[config.mk]
export PLATFORM = asap7
export DESIGN_NAME = mux_serializer
export DESIGN_NICKNAME = d
export VERILOG_FILES = /design/src/rtl/mux_serializer.sv
export SDC_FILE = /design/constraint.sdc
export NUM_CORES = 1
export LEC_CHECK = 0
export ABC_CLOCK_PERIOD_IN_PS = 387
export BUFFER_PORTS_ARGS = -buffer_cell BUFx4_ASAP7_75t_R
export CELL_PAD_IN_SITES_DETAIL_PLACEMENT = 2
export CELL_PAD_IN_SITES_GLOBAL_PLACEMENT = 2
export CORE_ASPECT_RATIO = 0.7
export CORE_MARGIN = 1.5
export CORE_UTILIZATION = 34
export CORNER = TC
export CTS_CLUSTER_SIZE = 28
export DETAILED_ROUTE_END_ITERATION = 10
export PLACE_DENSITY_LB_ADDON = 0.1
export SKIP_CTS_REPAIR_TIMING = 1
export SLEW_MARGIN = 20
export SYNTH_ARGS = -nofsm -noshare
export SYNTH_HDL_FRONTEND = slang
export SYNTH_SLANG_ARGS = --single-unit
[constraint.sdc]
# times in ps, capacitances in fF
create_clock -name clk -period 387 [get_ports clk]
set_input_delay 77.4 -clock clk [delete_from_list [all_inputs] [get_ports clk]]
set_output_delay 77.4 -clock clk [all_outputs]
set_load 1 [all_outputs]
[src/rtl/mux_serializer.sv]
// mux_serializer: handshake-driven parallel-in, serial-out stage stepping a select index across a captured word
module mux_serializer #(
    parameter int WIDTH     = 8,
    parameter int SEL_W     = $clog2(WIDTH),
    parameter bit MSB_FIRST = 1'b0
) (
    input  logic             clk,
    input  logic             rst,
    input  logic [WIDTH-1:0] in,
    input  logic             in_valid,
    output logic             in_ready,
    output logic             out,
    output logic             out_valid,
    input  logic             out_ready,
    output logic [SEL_W-1:0] sel,
    output logic             done
);
    typedef enum logic {IDLE, SEND} state_t;
    localparam logic [SEL_W-1:0] FIRST = MSB_FIRST ? SEL_W'(WIDTH-1) : '0;
    localparam logic [SEL_W-1:0] LAST  = MSB_FIRST ? '0 : SEL_W'(WIDTH-1);
    state_t state, state_n;
    logic [WIDTH-1:0] data, data_n;
    logic [SEL_W-1:0] sel_n;
    logic load, beat, last, done_n;
    // state, word, index and done registers
    always_ff @(posedge clk) begin
        if (rst) begin
            state <= IDLE;
            data  <= '0;
            sel   <= '0;
            done  <= 1'b0;
        end else begin
            state <= state_n;
            data  <= data_n;
            sel   <= sel_n;
            done  <= done_n;
        end
    end
    // handshake decode, next state and the selected serial bit
    always_comb begin
        in_ready  = state == IDLE;
        out_valid = state == SEND;
        out       = out_valid ? data[sel] : 1'b0;
        load      = in_valid && in_ready;
        beat      = out_valid && out_ready;
        last      = sel == LAST;
        state_n   = load ? SEND : (beat && last) ? IDLE : state;
        data_n    = load ? in : data;
        sel_n     = load ? FIRST
                  : (beat && !last) ? (MSB_FIRST ? sel - SEL_W'(1) : sel + SEL_W'(1))
                  : sel;
        done_n    = beat && last;
    end
endmodule

Word-level counts from Yosys, hierarchy flattened:

Cells that the tools add are included.

* register bits after elaboration: 13
* word-level logic and storage cells: 20

* $add $sub $neg: 1
* magnitude comparators: 1
* eq/ne operators: 1
* muxes and demuxes: 5
* bitwise gates (word level): 1
* reduce and logical (&&, ||, !) cells: 7

Operators with widths (number)
* 1-bit logical AND: 4
* 3-bit by 4-bit less-than comparator with 1-bit output (second input constant): 1
* 1-bit 2-to-1 mux: 4
* 3-bit by 1-bit adder with 3-bit output (second input constant): 1
* 1-bit binary-select mux with 3-bit select: 1
* 3-bit equality test (second input constant): 1
* 2-bit nonzero test: 1
* 2-bit OR reduction: 1
* 1-bit zero test: 1
* 1-bit inverter: 1

Longest topological paths before layout:

Gate-level depths: netlist (run 1).

* word-level depth: 4
* gate-level depth with buffers: 5

Worst setup path after synthesis (run 1):

No wires, ideal clock.

* path type: register to output
* start: reg sel[1]
* end: out out
* data arrival time: 163.7 ps
* data required time: 309.6 ps
* setup slack: 145.9 ps
* stages on the path, launching flop included: 6
* path through: DFFHQNx1 -> BUFx3 -> INVx2 -> OA211x2 -> OR3x1 -> AND3x1

* word-level cells in the longest chain between the ends: 3

Ends and longest elaborated chain
* start: declaration: line 15 `output logic [SEL_W-1:0] sel,`
* start signal: assignment: line 35 `sel <= sel_n;`
* 1-bit binary-select mux with 3-bit select: line 43 `out = out_valid ? data[sel] : 1'b0;`
* 1-bit 2-to-1 mux (implied by the code): line 43
* 1-bit 2-to-1 mux: line 43
* end: declaration: line 12 `output logic out,`

Every way passes these cells. The select of a mux whose other input is x is not followed.

Final worst setup path (run 1):

Same ends and word-level chain as after synthesis.

==> results of run 1 <==
==> worst register-to-register path, stage delays in order, from the launching register on <==
cell	delay, ps
DFFHQNx1	67
NAND2x1	78
AND2x2	47
AND3x1	25
==> registers in the layout (all words and copies together), names as in the netlist <==
| signal | flops |
|---|---|
| data | 8 |
| sel | 3 |
| done | 1 |
| out_valid | 1 |
==> cell type report <==
cell class,count,share of cell area [%]
multi-input cells,43,36.41
flip-flops and latches,13,32.87
repair buffers,18,15.93
well taps,30,7.585
clock buffers,4,3.666
inverters,9,3.540
==> synthesized netlist by cell type (all sizes together) <==
cell type  number  area [um2]
OA211          12       1.400
NAND2          12       1.050
AOI22           1      0.1458
AND2            5      0.4374
NOR2            3      0.2624
INV             9      0.4082
AND3            2      0.1750
BUF             3      0.3062
DFFHQN         13       3.791
AO21            3      0.2624
OR3             4      0.3645
OA21            1      0.1021
==> final timing paths <==
check	start	slack [ps]	endpoint	cells after the start
worst min-delay path	rst	49	done	2
worst max-delay path	sel[1]	55	out	5
worst min register to register	sel[2]	81	done	2
worst max register to register	out_valid	156	sel[1]	3
==> cell usage in the layout (no fill, tap or decap) <==
cell type  synthesis  routed
AND2x2             5       5
AND3x1             2       2
AO21x1             3       3
AOI22x1            1       1
BUFx10             0       1
BUFx2              1       3
BUFx4              0      18
DFFHQNx1          13      13
INVx1              8       8
INVx2              1       1
NAND2x1           12      12
NOR2x1             3       3
OA211x2           12      12
OA21x2             1       1
OR3x1              3       3
OR3x2              1       1
==> routing by layer <==
layer	vias to the layer above	GRT usage, %	routed length, um
M3	27	7.746	87
M1	265	-	-
M6	0	0	0
M4	13	3.073	16
M7	-	0	0
M2	327	8.348	75
M5	0	2.379	16
==> logic make-up after synthesis <==
group / count (synthesis) / share of synthesized area, %
DFF: 13 / 43.55
buffers and inverters: 12 / 8.208
AOI/OAI and AO/OA: 17 / 21.94
and+or+nand+nor: 26 / 26.30
==> report_power, final <==
part	leakage (nW)	internal (mW)	switching, mW
sequential	2.92	0.0422	0.00218
clock	0.512	0.0187	0.0135
combinational	6.84	0.00914	0.00550
total	10.3	0.0701	0.0212
==> per-stage QoR <==
stage	std cells	setup slack, ps
detailed placement	113	103.1
CTS	117	52.35
floorplan	68	145.9
global route	117	43.77
global placement	113	102.1
finish	117	55.24
==> impl_metrics.csv, run 1 <==
group,metric,value,unit
clock_network,clockRootBuffer,"BUFx2",
placed_design,dp.final_hpwl,154.2,um
route,wl,196,um
timing,relSlewSlack,54.82,%
critical_path,cp_slowest_cell,"DFFHQNx1",
critical_path,start_kind,"flop",
yosys,synth_nets,80,
timing,max_freq,3014,MHz
timing,fin_tns_setup,0,ps
yosys,ys_ff_latch,13,
timing,period_share,85.73,%
global_routing,grt.overflow.total,0,
job,cap_violations,0,
cells_and_area,fin_util,47.51,%
timing,holdWs,48.53,ps
route,drtIter0Drc,12,
floorplanning,io_pins,19,
cells_and_area,antenna_cells,0,
timing,slew_viol_final,0,
yosys,synth-seq-area-share,43.55,%
yosys,synthDistinctLibCells,16,
floorplanning,row_count,15,
timing,finalHoldViolCount,0,
critical_path,cp_max_fo,8,
floorplanning,dieArea,65.44,um2
yosys,syn_inst,68,
clock_network,cts_tree,"done",
route,routed_via_density,5.402,
floorplanning,die_h,7.233,um
placed_design,dpl_cell_area,11.11,um2
critical_path,critPathRequiredTime,310,ps
cells_and_area,seqCellArea,3.791,um2
status,status,"complete, no violations",
critical_path,path_class,"flop to output port",
timing,tightest_slew,144.6,ps
route,post_drt_wl_per_cell,1.675,um
clock_network,htree_levels,1,
cells_and_area,multi_input_area,4.199,um2
critical_path,arrival,254,ps
route,dr.pass1.iters,2,
critical_path,critical_path_buf_inv_count,2,
timing,fin_crit,331.8,ps
yosys,syn-cell-area,8.704,um2
pwr,vdd_drop_max,0.001528,V
cells_and_area,areaGrowthSynthToFinish,32.50,%
timing,finalClockSkew,4.601,ps
cells_and_area,drive_gt1_share,48.28,%
clock_network,clk_pin_slew,27,ps
yosys,synth_area_per_cell,0.1280,um2
cells_and_area,n_fill_cell,171,
critical_path,crit_path_end_kind,"output port",
critical_path,path_delay_family,"flip-flops",
global_routing,track_usage,4.339,%
clock_network,clock_latency,43,ps
route,ant_nets,0,
clock_network,cts.sinks,13,
floorplanning,coreArea,24.28,um2
route,vias,632,
timing,setup_violations,0,
yosys,yosys_warnings,1,
global_routing,grt_start_max_net_pins,18,
pwr,power_density,7921,nW/um2
clock_network,clockBufferDepth,2,
global_routing,grt_pass1_vias,727,
route,remaining_drc_errors,0,
floorplanning,dieWidth,9.047,um
critical_path,worst_path_largest_cell_delay,85,ps
pwr,power,91.35,uW
placed_design,globalplace.congestion,0.4755,
placed_design,numPortBuffers,18,
global_routing,grt_pass1_wl,332,um
clock_network,cts_buffers,3,
floorplanning,start_util,35.85,%
critical_path,path_cells,"INVx2 > OA211x2 > OR3x1 > AND3x1 > BUFx4",
pwr,power_leakage,10.27,nW
cells_and_area,stdcell_area,11.53,um2
cells_and_area,final_nets,100,
min_path,hold_class,"input pin to flop",
timing,rsz0062_at_grt,"no",
No activity file was read; power rests on OpenSTA's default activity.
==> run 2: changes to the inputs <==
ABC_AREA = 1   (was unset)
CORE_UTILIZATION = 35   (was 34)
==> run 2 against run 1 <==
  * Clock skew is 1.8 ps lower
  * Wire length down 2.0%
  * Final cell count increased by 6.8%
  * Power fell by 9.3%
  * Via count up 5.7%
  * Combinational power grew 6%
  * Fmax is 0.81% lower
  * Synthesized area up 12%
  * Sequential power is essentially flat
  * Synthesized cell count is 10% higher
  * Clock power down 28%
  * Largest cell class unchanged
==> impl_metrics.csv, run 2 <==
group,metric,value,unit
global_routing,grt_pass1_wl,333,um
timing,final.setup.worst_slack,52.54,ps
global_routing,track_usage,3.807,%
timing,relSlewSlack,69.69,%
route,top_layer,"M5",
cells_and_area,seqCellArea,3.791,um2
clock_network,cts_tree,"done",
min_path,hold_class,"input pin to flop",
critical_path,worst_path_largest_cell_delay,94,ps
clock_network,clk_pin_slew,23,ps
placed_design,globalplace.congestion,0.4679,
cells_and_area,n_fill_cell,179,
timing,setup_violations,0,
pwr,power,82.84,uW
clock_network,clockRootBuffer,"BUFx2",
floorplanning,coreArea,25.37,um2
pwr,power_density,6661,nW/um2
route,remaining_drc_errors,0,
clock_network,cts_buffers,3,
critical_path,critPathRequiredTime,310,ps
route,routed_via_density,5.344,
route,vias,668,
yosys,synth_area_per_cell,0.1297,um2
cells_and_area,drive_gt1_share,51.58,%
placed_design,place_ws,100.7,ps
route,drt-m2-wl,80,um
cells_and_area,layout_top_registers,"data x8, sel x3",
yosys,ys_ff_latch,13,
yosys,synth-seq-area-share,38.98,%
cells_and_area,top_register,"data",
pwr,vdd_drop_max,0.0009824,V
cells_and_area,areaGrowthSynthToFinish,27.88,%
floorplanning,dieWidth,9.300,um
yosys,ys.flop_type,"DFFHQNx1",
timing,fin_tns_setup,0,ps
clock_network,cts.sinks,13,
placed_design,numPortBuffers,18,
critical_path,critical_path_buf_inv_count,1,
yosys,async_flop_share,0,%
route,drtIter0Drc,1,
global_routing,grt_pass1_vias,701,
timing,finalHoldViolCount,0,
global_routing,grt_start_max_net_pins,13,
critical_path,path_delay_family,"flip-flops",
route,dr.pass1.iters,2,
job,cap_violations,0,
timing,max_freq,2990,MHz
floorplanning,die_h,7.410,um
yosys,yosysTopAreaCellShare,38.98,%
cells_and_area,final_nets,108,
yosys,ys_top_cells_by_count,"13 x DFFHQNx1, 13 x OA21x2, 11 x INVx1, 7 x NAND2x1",
timing,fin_crit,334.5,ps
cells_and_area,antenna_cells,0,
cells_and_area,layout_commonest_cell,"BUFx4",
timing,slew_viol_final,0,
timing,rsz0062_at_grt,"no",
route,wl,192,um
cells_and_area,fin_util,49.02,%
critical_path,cp_max_fo,7,
yosys,synthDistinctLibCells,22,
floorplanning,row_count,15,
cells_and_area,multi_input_area,4.826,um2
global_routing,grt.overflow.total,0,
status,status,"complete, no violations",
timing,tightest_slew,97.00,ps
critical_path,cp_common_cell,"NOR2x2",
yosys,yosys_warnings,1,
critical_path,cp_slowest_cell,"DFFHQNx1",
clock_network,clockBufferDepth,2,
pwr,power_leakage,11.17,nW
yosys,synth_nets,87,
critical_path,path_cells,"NOR2x2 > AND2x2 > NOR3x1 > NOR2x2 > BUFx4",
cells_and_area,layout_common_cells,"18 x BUFx4, 13 x OA21x2, 13 x DFFHQNx1, 11 x INVx1, 7 x NAND2x1",
critical_path,start_kind,"flop",
yosys,syn-cell-area,9.725,um2
critical_path,crit_path_end_kind,"output port",
floorplanning,io_pins,19,
route,wl_m3,86,um
cells_and_area,largest_reg_flops,8,
timing,period_share,86.42,%
timing,finalClockSkew,2.834,ps
yosys,yosysTopAreaCell,"DFFHQNx1",
floorplanning,dieArea,68.91,um2
critical_path,path_class,"flop to output port",
clock_network,htree_levels,1,
route,ant_nets,0,
route,post_drt_wl_per_cell,1.536,um
critical_path,arrival,257,ps
route,wl_m4,16,um
clock_network,clock_latency,42,ps
yosys,yosys-top-cells-area,"DFFHQNx1 39%, OA21x2 14%, NAND2x1 6.3%",
yosys,syn_inst,75,
floorplanning,start_util,38.33,%
placed_design,dp.final_hpwl,160.1,um
run 2: layer usage:
metal,GRT usage [%],vias to the layer above
M7,0,-
M6,0,0
M5,1.556,0
M4,2.170,13
M3,7.121,32
M2,7.811,343
M1,-,280
run 2: report_power, final:
part / leakage [nW] / total [mW] / internal [mW] / switching, mW
Clock: 0.273 / 0.0231 / 0.0105 / 0.0126
Sequential: 2.92 / 0.0441 / 0.0423 / 0.00186
Combinational: 7.98 / 0.0156 / 0.00873 / 0.00684
Total: 11.2 / 0.0828 / 0.0615 / 0.0213
run 2: final cells by class:
type | count | share of cell area, %
repair buffers | 18 | 14.77
inverters | 16 | 6.565
flip-flops and latches | 13 | 30.48
well taps | 30 | 7.034
multi-input cells | 44 | 38.80
clock buffers | 4 | 2.345
run 2: final timing paths:
kind                                 from         to  slack [ps]  depth (start not counted)
worst max-delay path               sel[0]        out          53                          5
worst min-delay path                  rst  out_valid          52                          2
worst max register to register  out_valid    data[3]         191                          3
worst min register to register    data[7]    data[7]          68                          2
run 2: kinds of logic (layout without fill, tap and decap cells):
family / after synthesis / after routing / share of synthesized area (%)
compound gates: 24 / 24 / 27.74
flops: 13 / 13 / 38.98
buf+inv: 18 / 38 / 11.39
simple gates: 20 / 20 / 21.89
run 2: through the flow:
stage	hold WS, ps	std cells	instance area [um2]
2_1_floorplan	65.97	75	9.725
3_3_place_gp	69.03	121	12.15
3_5_place_dp	68.60	121	12.15
4_1_cts	51.78	125	12.44
5_1_grt	51.11	125	12.44
6_report	52.49	125	12.44
==> run 3: changes to the inputs <==
ABC_CLOCK_PERIOD_IN_PS = 390   (was 387)
BUFFER_PORTS_ARGS = unset   (was -buffer_cell BUFx4_ASAP7_75t_R)
CORE_UTILIZATION = 40   (was 35)
DONT_BUFFER_PORTS = 1   (was unset)
clock period = 390 ps   (was 387 ps; I/O delays follow)
==> run 3 against run 2 <==
  * Combinational power shrank 29%
  * Final area shrank 15%
  * Worst setup slack gained 25 ps
  * Global-route usage grew 0.38 points
  * Clock-buffer cell count is the same
  * Core utilization shrank 1.2 points
  * Power shrank 5.7%
  * Critical path type unchanged
  * Largest power group unchanged
  * Highest routed layer unchanged
==> impl_metrics.csv, run 3 (synthesized netlist as in run 2, its figures left out) <==
group,metric,value,unit
placed_design,place_ws,126.0,ps
floorplanning,io_pins,19,
global_routing,grt.overflow.total,0,
route,post_drt_wl_per_cell,1.800,um
clock_network,cts_buffers,3,
cells_and_area,areaGrowthSynthToFinish,8.394,%
critical_path,path_class,"flop to output port",
pwr,power_density,7412,nW/um2
global_routing,grt_pass1_wl,318,um
clock_network,clock_latency,42,ps
clock_network,cts.sinks,13,
timing,fin_crit,312.9,ps
critical_path,cp_common_cell,"NOR2x2",
critical_path,worst_path_largest_cell_delay,95,ps
timing,max_freq,3196,MHz
cells_and_area,largest_reg_flops,8,
job,cap_violations,0,
clock_network,htree_levels,1,
cells_and_area,fin_util,47.82,%
timing,tightest_slew,97.35,ps
timing,rsz0062_at_grt,"no",
min_path,hold-path-cell-count,1,
floorplanning,die_h,7.125,um
clock_network,cts_tree,"done",
global_routing,grt_start_max_net_pins,13,
timing,final.setup.worst_slack,77.07,ps
cells_and_area,seqCellArea,3.791,um2
clock_network,clockBufferDepth,2,
route,routed_via_density,5.848,
placed_design,numPortBuffers,0,
critical_path,cp_slowest_cell,"DFFHQNx1",
placed_design,globalplace.congestion,0.4849,
clock_network,clk_pin_slew,25,ps
cells_and_area,drive_gt1_share,40.26,%
global_routing,grt_pass1_vias,635,
pwr,power_leakage,8.504,nW
timing,finalHoldViolCount,0,
placed_design,dp.final_hpwl,155.4,um
floorplanning,coreArea,22.05,um2
cells_and_area,layout_common_cells,"13 x OA21x2, 13 x DFFHQNx1, 11 x INVx1, 7 x NAND2x1, 4 x BUFx2",
min_path,hold_class,"input pin to flop",
cells_and_area,layout_top_registers,"data x8, sel x3",
route,vias,614,
critical_path,worstRegToRegCells,3,
critical_path,cp_max_fo,7,
cells_and_area,n_fill_cell,153,
route,wl,189,um
floorplanning,start_util,44.11,%
timing,relSlewSlack,69.58,%
pwr,power,78.13,uW
timing,setup_violations,0,
floorplanning,row_count,14,
pwr,vdd_drop_max,0.001971,V
cells_and_area,final_nets,90,
cells_and_area,antenna_cells,0,
floorplanning,dieWidth,8.893,um
route,drtIter0Drc,8,
route,dr.pass1.iters,2,
floorplanning,dieArea,63.36,um2
cells_and_area,top_register,"data",
route,ant_nets,0,
timing,finalClockSkew,3.076,ps
critical_path,critPathRequiredTime,312,ps
critical_path,crit_path_end_kind,"output port",
global_routing,track_usage,4.187,%
critical_path,path_cells,"NOR2x2 > AND2x2 > NOR3x1 > NOR2x2",
status,status,"complete, no violations",
timing,fin_tns_setup,0,ps
critical_path,arrival,235,ps
cells_and_area,multi_input_area,4.826,um2
timing,slew_viol_final,0,
timing,period_share,80.24,%
critical_path,start_kind,"flop",
clock_network,clockRootBuffer,"BUFx2",
route,remaining_drc_errors,0,
[run 3: per-stage QoR]
stage	hold slack (ps)	std cells	instance area [um2]
2_1_floorplan	65.97	75	9.725
3_3_place_gp	68.71	101	10.25
3_5_place_dp	68.60	101	10.25
4_1_cts	25.97	105	10.54
5_1_grt	24.55	105	10.54
6_report	27.24	105	10.54
[run 3: critical path, delay by kind of cell (launching register included)]
family	cells	cell delay (ps)
and+or+nand+nor	4	97
DFF	1	95
[run 3: final timing paths]
kind	endpoint	slack [ps]	start
max	out	77	sel[0]
min	out_valid	27	rst
max reg2reg	data[4]	189	out_valid
min reg2reg	data[7]	68	data[7]
[run 3: area by class of cell]
type / count / share of cell area (%)
Tap cell: 28 / 7.746
Multi-Input combinational cell: 44 / 45.78
Clock buffer: 4 / 2.766
Sequential cell: 13 / 35.96
Inverter: 16 / 7.746
[run 3: per-layer routing]
layer  global-route usage, %  wire (um)  vias to the layer above
M6                         0          0                        0
M1                         -          -                      244
M3                     7.360         79                       31
M5                     2.322         13                        0
M4                     2.429         16                       13
M2                     8.568         79                      326
M7                         0          0                        -
[run 3: where the power goes]
| part | internal (mW) | switching [mW] | total, mW | leakage [nW] |
|---|---|---|---|---|
| logic | 0.00510 | 0.00585 | 0.0110 | 5.31 |
| registers | 0.0419 | 0.00190 | 0.0438 | 2.92 |
| clock network | 0.0104 | 0.0129 | 0.0234 | 0.273 |
